`src/rtl/branch_target_predictor.sv`:
```
// Direct-mapped branch target buffer with saturating direction counters and a
// combinational fetch lookup. Define BTP_GSHARE_EN to XOR a global history register into the index.
module branch_target_predictor #(
  parameter  int DEPTH = 16,
  parameter  int CNT_W = 2,
  localparam int IDX_W = $clog2(DEPTH),
  localparam int TAG_W = 30 - IDX_W
) (
  input  logic             CLK,
  input  logic             RST,
  input  logic [31:0]      lookup_pc,
  output logic             lookup_hit,
  output logic             lookup_taken,
  output logic [31:0]      lookup_target,
  output logic [IDX_W-1:0] lookup_hist,
  input  logic             upd_valid,
  input  logic [31:0]      upd_pc,
  input  logic             upd_taken,
  input  logic [31:0]      upd_target,
  input  logic [IDX_W-1:0] upd_hist
);

  localparam logic [CNT_W-1:0] CNT_MAX  = {CNT_W{1'b1}};
  localparam logic [CNT_W-1:0] CNT_WEAK = CNT_W'(1 << (CNT_W - 1));

  logic             valid_q [DEPTH];
  logic             valid_d [DEPTH];
  logic [TAG_W-1:0] tag_q   [DEPTH];
  logic [TAG_W-1:0] tag_d   [DEPTH];
  logic [31:0]      tgt_q   [DEPTH];
  logic [31:0]      tgt_d   [DEPTH];
  logic [CNT_W-1:0] cnt_q   [DEPTH];
  logic [CNT_W-1:0] cnt_d   [DEPTH];

  logic [IDX_W-1:0] hist_src;
  logic [IDX_W-1:0] l_idx;
  logic [IDX_W-1:0] u_idx;
  logic [TAG_W-1:0] l_tag;
  logic [TAG_W-1:0] u_tag;
  logic             l_hit;
  logic             u_hit;
  logic             unused_bits;

  function automatic logic [CNT_W-1:0] sat_inc(input logic [CNT_W-1:0] c);
    return (c == CNT_MAX) ? c : c + CNT_W'(1);
  endfunction

  function automatic logic [CNT_W-1:0] sat_dec(input logic [CNT_W-1:0] c);
    return (c == '0) ? c : c - CNT_W'(1);
  endfunction

`ifdef BTP_GSHARE_EN
  logic [IDX_W-1:0] ghr_q;
  logic [IDX_W-1:0] ghr_d;
  logic [IDX_W:0]   ghr_shift;

  assign ghr_shift = {ghr_q, upd_taken};
  assign ghr_d     = upd_valid ? ghr_shift[IDX_W-1:0] : ghr_q;
  assign hist_src  = ghr_q;
  assign u_idx     = upd_pc[IDX_W+1:2] ^ upd_hist;

  always_ff @(posedge CLK) begin
    if (RST) ghr_q <= '0;
    else     ghr_q <= ghr_d;
  end

  assign unused_bits = ^{lookup_pc[1:0], upd_pc[1:0]};
`else
  assign hist_src    = '0;
  assign u_idx       = upd_pc[IDX_W+1:2];
  assign unused_bits = ^{lookup_pc[1:0], upd_pc[1:0], upd_hist};
`endif

  assign l_idx = lookup_pc[IDX_W+1:2] ^ hist_src;
  assign l_tag = lookup_pc[31:IDX_W+2];
  assign u_tag = upd_pc[31:IDX_W+2];
  assign l_hit = valid_q[l_idx] && (tag_q[l_idx] == l_tag);
  assign u_hit = valid_q[u_idx] && (tag_q[u_idx] == u_tag);

  // Outputs are forced quiet while RST is high, since the table still holds pre-reset contents.
  assign lookup_hit    = !RST && l_hit;
  assign lookup_taken  = !RST && l_hit && cnt_q[l_idx][CNT_W-1];
  assign lookup_target = (!RST && l_hit) ? tgt_q[l_idx] : 32'h0;
  assign lookup_hist   = RST ? '0 : hist_src;

  always_comb begin
    valid_d = valid_q;
    tag_d   = tag_q;
    tgt_d   = tgt_q;
    cnt_d   = cnt_q;
    if (upd_valid) begin
      if (u_hit) begin
        if (upd_taken) begin
          cnt_d[u_idx] = sat_inc(cnt_q[u_idx]);
          tgt_d[u_idx] = upd_target;
        end else begin
          cnt_d[u_idx] = sat_dec(cnt_q[u_idx]);
        end
      end else if (upd_taken) begin
        valid_d[u_idx] = 1'b1;
        tag_d[u_idx]   = u_tag;
        tgt_d[u_idx]   = upd_target;
        cnt_d[u_idx]   = CNT_WEAK;
      end
    end
  end

  always_ff @(posedge CLK) begin
    if (RST) begin
      valid_q <= '{default: 1'b0};
      tag_q   <= '{default: '0};
      tgt_q   <= '{default: '0};
      cnt_q   <= '{default: '0};
    end else begin
      valid_q <= valid_d;
      tag_q   <= tag_d;
      tgt_q   <= tgt_d;
      cnt_q   <= cnt_d;
    end
  end

endmodule

```
`config.mk`:
```
export PLATFORM = asap7
export DESIGN_NAME = branch_target_predictor
export DESIGN_NICKNAME = d
export VERILOG_FILES = /design/src/rtl/branch_target_predictor.sv
export SDC_FILE = /design/constraint.sdc
export NUM_CORES = 2
export LEC_CHECK = 0
export BUFFER_PORTS_ARGS = -buffer_cell BUFx4_ASAP7_75t_R
export CAP_MARGIN = 40
export CORE_ASPECT_RATIO = 0.9
export CORE_MARGIN = 2
export CORE_UTILIZATION = 45
export CORNER = BC
export DETAILED_ROUTE_END_ITERATION = 10
export PLACE_DENSITY = 0.65
export SYNTH_ARGS = -nofsm -noshare
export SYNTH_HDL_FRONTEND = slang
export SYNTH_SLANG_ARGS = --single-unit
```
`constraint.sdc`:
```
# times in ps, capacitances in fF
create_clock -name CLK -period 1053 [get_ports CLK]
set_clock_uncertainty 20 [all_clocks]
set_input_delay 0 -clock CLK [delete_from_list [all_inputs] [get_ports CLK]]
set_output_delay 0 -clock CLK [all_outputs]
set_load 1 [all_outputs]
```
; Word level (Yosys, flattened, before mapping)
; Index checks and enable logic that the tools add are counted.
[totals]
reg_bits = 976
out_inout_bits = 38
[classes]
addsub = 2
magnitude_cmp = 3
n_eq_ne = 3
muxes = 39
bitwise_logic = 7
reduce_logical = 11
[ops]
columns = cell, n
row1 = bitwise mux 512 bit, 1
row2 = bitwise mux 416 bit, 1
row3 = two-way mux 32 bit, 7
row4 = binary-select mux 26 bit (select 4 bit), 2
row5 = two-way mux 26 bit, 5
row6 = binary-select mux 32 bit (select 4 bit), 1
row7 = demux 32 bit (select 4 bit), 1
row8 = demux 26 bit (select 4 bit), 1
row9 = bitwise mux 32 bit, 2
row10 = == test 26 bit, 2
row11 = OR 16 bit, 2
row12 = bitwise AND 16 bit, 1
row13 = binary-select mux 2 bit (select 4 bit), 2
row14 = NOT 16 bit, 1
row15 = two-way mux 2 bit, 7
row16 = ">= comparator 5 bit, second input constant", 2
row17 = NOT 4 -> 5 bit, 2
row18 = binary-select mux 1 bit (select 4 bit), 2
row19 = demux 2 bit (select 4 bit), 1
row20 = logical AND 1 bit, 5
row21 = "less-than comparator 5 x 1 -> 1 bit, second input constant", 1
row22 = two-way mux 1 bit, 5
row23 = demux 1 bit (select 4 bit), 1
row24 = AND reduction 2 bit, 2
row25 = other kinds (8), 8

; Logic depth before layout (Yosys ltp)
[depth]
word_depth = 9
ltp_mapped = 16
depth_no_buf = 10

; Worst setup path after synthesis
; OpenSTA, ideal clock, no wires.
[synth_path]
path_type = input-to-reg
start = input port upd_pc[3]
end = register tag_q[201] (netlist name)
setup_ps = 15.2
t_arrival_ps = 327.4
t_required_ps = 1017.8
path_slack_ps = 690.4
cell_stages = 16
path_buffers = 7
path_cell_list = BUFx6f -> BUFx6f -> BUFx2 -> BUFx3 -> NAND2x1 -> OA211x2 -> OA33x2 -> NAND2x1 -> XNOR2x2 -> OR5x1 -> OR5x1 -> BUFx6f -> BUFx12f -> NAND2x2 -> BUFx3 -> OA211x2
[synth_via]
elab_chain_cells = 8
elab_cells_between_ends = 17
[synth_rtl]
columns = item, line_no
row1 = from (decl), 17  ; input logic [31:0] upd_pc,
row2 = NOT 4 -> 5 bit (implied by the code) (*), "78, 101"
row3 = binary-select mux 26 bit (select 4 bit), 78  ; assign u_hit = valid_q[u_idx] && (tag_q[u_idx] == u_tag);
row4 = two-way mux 26 bit (implied by the code) (2 in series), 78
row5 = == test 26 bit, 78
row6 = logical AND 1 bit, 78
row7 = NOT 1 bit (no line), n/a
row8 = AND reduction 3 bit (no line), n/a
row9 = to (signal assigned), 116  ; tag_q <= tag_d;
row10 = to (decl), 28  ; logic [TAG_W-1:0] tag_q [DEPTH];
; Every way passes the cells marked *; elsewhere a longest branch is shown, timed or not. The select of a mux whose other input is x is not followed.
; A chain may end at the register's enable or synchronous reset.

; Final worst setup path
[layout_path]
start = input port upd_pc[3]
end = register tag_q[261] (netlist name)
; Same word-level chain as after synthesis.

==> results.yml <==
clock_network:
  cts-root-buf: "BUFx16f"
  post-cts-setup-buffer-count: 0
  cts_tree: "built"
  htree_levels: 2
  clk_path_buf_depth: 3
  cts_made_buffers: 53
  clk_latency_ps: 81
  cts_sinks: 976
  cts.reportedPaths.clkPinSlew_ps: 24
floorplanning:
  initial_core_util_pct: 45.5
  die_y_um: 44.1
  die_x_um: 48.5
  io_pins: 142
  num_rows: 147
  core_um2: 1760
  die-area_um2: 2140
detailed_routing:
  drtIter0Drc: 2071
  viasPerCell: 9.22
  routed_wirelength_um: 24000
  via_count: 65197
  antenna_left: 0
  wl_per_cell_um: 3.40
  first_pass_iters: 5
  wl_m4_um: 3520
  wl_m2_um: 8740
  dr_wl_m3_um: 11400
  route.detailed.drc: 0
worst_setup_path:
  r2r_slack_ps: 496
  critPathArrivalTime_ps: 792
  rr_worst_depth: 12
  r2r_end: "tag_q[261]"
  cp-start-kind: "primary input"
  crit_fanout: 135
  critPathRequiredTime_ps: 1096
  r2r_start: "tag_q[344]"
  startpoint: "upd_pc[3]"
  crit_type: "primary input to flip-flop"
  cpMaxStageDelayCell: "OR5x2"
  slowest_delay_ps: 75
  cp.buffers_inverters: 5
  worstPathCellList: "BUFx10 -> BUFx24 -> BUFx6f -> OA211x2 -> OR3x1 -> AND4x1 -> OR4x1 -> OR4x1 -> OR5x1 -> OR5x2 -> BUFx3 -> NAND2x2 -> OA211x2 -> BUFx2"
  cp-end-kind: "flip-flop"
  crit_family: "simple AND/OR/NAND/NOR gates"
synthesis:
  synthCells: 6649
  yosys-top-cells-area: "DFFHQNx1, OA211x2, NAND2x1"
  synth_top_cell_by_area: "DFFHQNx1"
  synth_area_um2: 802
  yosys.area.top_type_share_pct: 35.5
  synth.avg_cell_area_um2: 0.121
  ys_types: 40
  yosys_warnings: 1
  ys_ff_latch: 976
  ys_seq_area_share_pct: 35.5
final_layout:
  layout-drive-gt1-share_pct: 42.5
  synthToLayoutAreaGrowth_pct: 5.88
  n_antenna_cell: 0
  nets: 6770
  fill_cells: 8777
grt:
  grt_max_degree: 158
  grt-ovfl-total: 0
  grt_first_pass_wirelength_um: 34000
  grt_use_total_pct: 12.8
  grt_pass1_vias: 53606
sta:
  rsz0062_at_grt: "no"
  slew_headroom_pct: -8.51
  setup_viol: 0
  max_freq_ghz: 1.33
  worst_pin_slew_ps: 347
  fin_crit_ps: 749
  finalSetupTns_ps: 0
  finalMaxSlewViolations: 53
  finalHoldViolations: 0
  period_share_pct: 71.1
place:
  hpwl_um: 12600
  place_congestion: 0.580
  portBuffers: 129
pwr:
  ir_worst_vdd_v: 0.00284
  cellPowerDensity_nw_per_um2: 3790
  p_leak_nw: 631
  finalPower_mw: 3.22
worst_hold_path:
  holdPathEnd: "valid_q[6]"
  hold_depth: 7
  hp-class: "primary input to flip-flop"
  min_from: "RST"
flow_run:
  max_cap_viol_count: 0
status:
  outcome: "finished with violations"
  failed_checks: "slew limit"
[power breakdown]
part | switching, mW | internal [mW] | leakage, nW
clock | 0.536 | 0.797 | 29.4
sequential | 0.0114 | 1.42 | 161
combinational | 0.236 | 0.213 | 441
total | 0.783 | 2.43 | 631
[cells in the final DEF, fill, tap and decap left out, types with 55 or more instances in the layout]
master / count
OA21x2: 95
DFFHQNx1: 976
OR3x1: 284
AND3x1: 125
INVx1: 724
BUFx2: 464
OR2x2: 278
BUFx4: 127
BUFx3: 55
NOR2x1: 72
AO21x1: 546
OA211x2: 1589
NAND2x1: 946
[worst max path at each step]
stage	to	slack, ps	depth (start not counted)
finish	tag_q[261]	304	14
global route	tag_q[254]	330	13
CTS	tag_q[261]	465	14
detailed placement	tag_q[254]	379	13
global placement	tag_q[251]	354	12
floorplan	tag_q[201]	690	16
[per-stage QoR]
| stage | instances | hold WS, ps | cell area, µm² | util [%] | setup slack (ps) |
|---|---|---|---|---|---|
| finish | 7073 | 10.2 | 849 | 48.1 | 304 |
| global route | 7073 | 7.50 | 849 | 48.1 | 330 |
| CTS | 7070 | 0.0253 | 848 | 48.1 | 465 |
| detailed placement | 6526 | 16.7 | 786 | 44.6 | 379 |
| global placement | 6493 | 16.4 | 776 | 44.0 | 354 |
| floorplan | 6652 | -8.92 | 802 | - | 690 |
[metal layers]
metal | GRT usage (%) | share of wire, % | up-vias
M7 | 0 | 0 | -
M6 | 0 | 0.017 | 0
M5 | 1.43 | 1.6 | 6
M4 | 3.58 | 15 | 339
M3 | 25.6 | 47 | 5609
M2 | 31.4 | 36 | 36085
M1 | - | - | 23158
[final cells by class]
| type | instances | area, µm² | share of cell area (%) |
|---|---|---|---|
| clock buffers | 85 | 28.0 | 3.30 |
| clock inverters | 9 | 1.57 | 0.185 |
| inverters | 728 | 31.9 | 3.76 |
| multi-input cells | 4215 | 428 | 50.4 |
| flip-flops and latches | 976 | 285 | 33.5 |
| well taps | 368 | 10.7 | 1.26 |
| tie cells | 4 | 0.175 | 0.0206 |
| repair buffers | 688 | 64.3 | 7.57 |
[cells in the mapped netlist]
master and n:
AND4x1 31, AND2x2 17, BUFx3 46, AO21x1 546
NOR2x1 72, OAI21x1 36, MAJx2 2, AOI21x1 38
OA21x2 95, OR4x1 29, NAND2x1 946, AO31x2 2
AO211x2 1, AOI22x1 3, AOI221x1 4, AND3x1 125
BUFx4f 15, BUFx2 624, OA22x2 4, OA31x2 1
NAND3x1 1, OR5x1 5, DFFHQNx1 976, OR2x2 278
XOR2x2 2, OR3x1 292, AO32x1 1, NOR3x1 8
XNOR2x2 32, OA33x2 11, AO22x1 6, TIELOx1 1
AOI211x1 9, AO221x1 7, INVx1 728, NAND2x2 15
BUFx6f 42, OAI22x1 7, OA211x2 1589, BUFx12f 2
[logic make-up (layout without fill, tap and decap cells)]
logic type | Yosys count | in the layout | share of synthesized area (%)
AOI/OAI and AO/OA | 2360 | 2360 | 32.5
and+or+nand+nor | 1819 | 1819 | 20.2
buffers and inverters | 1457 | 1510 | 11.2
DFF | 976 | 976 | 35.5
xor gates and xnor gates | 34 | 34 | 0.680
adders and majority gates | 2 | 2 | 0.0327
other | 1 | 4 | 0.00545
[worst register-to-register path, stage by stage (launching register included)]
cell	delay [ps]
DFFHQNx1	41
NAND2x1	7
OA211x2	37
AOI21x1	16
AOI211x1	22
OR5x1	37
OR4x1	30
OR5x1	32
OR5x2	76
BUFx3	76
NAND2x2	88
OA211x2	46
BUFx2	13
[registers in the layout (all words and copies together) (netlist names)]
register  count
cnt_q        32
tag_q       416
tgt_q       512
valid_q      16
[timing repair]
item | in CTS | in global routing
endpoints found under the hold margin | 976 | 0
resized for setup | 0 | 0
endpoints found under the setup margin | 0 | 0
hold buffers | 450 | 0
No activity file was read; power rests on OpenSTA's default activity.
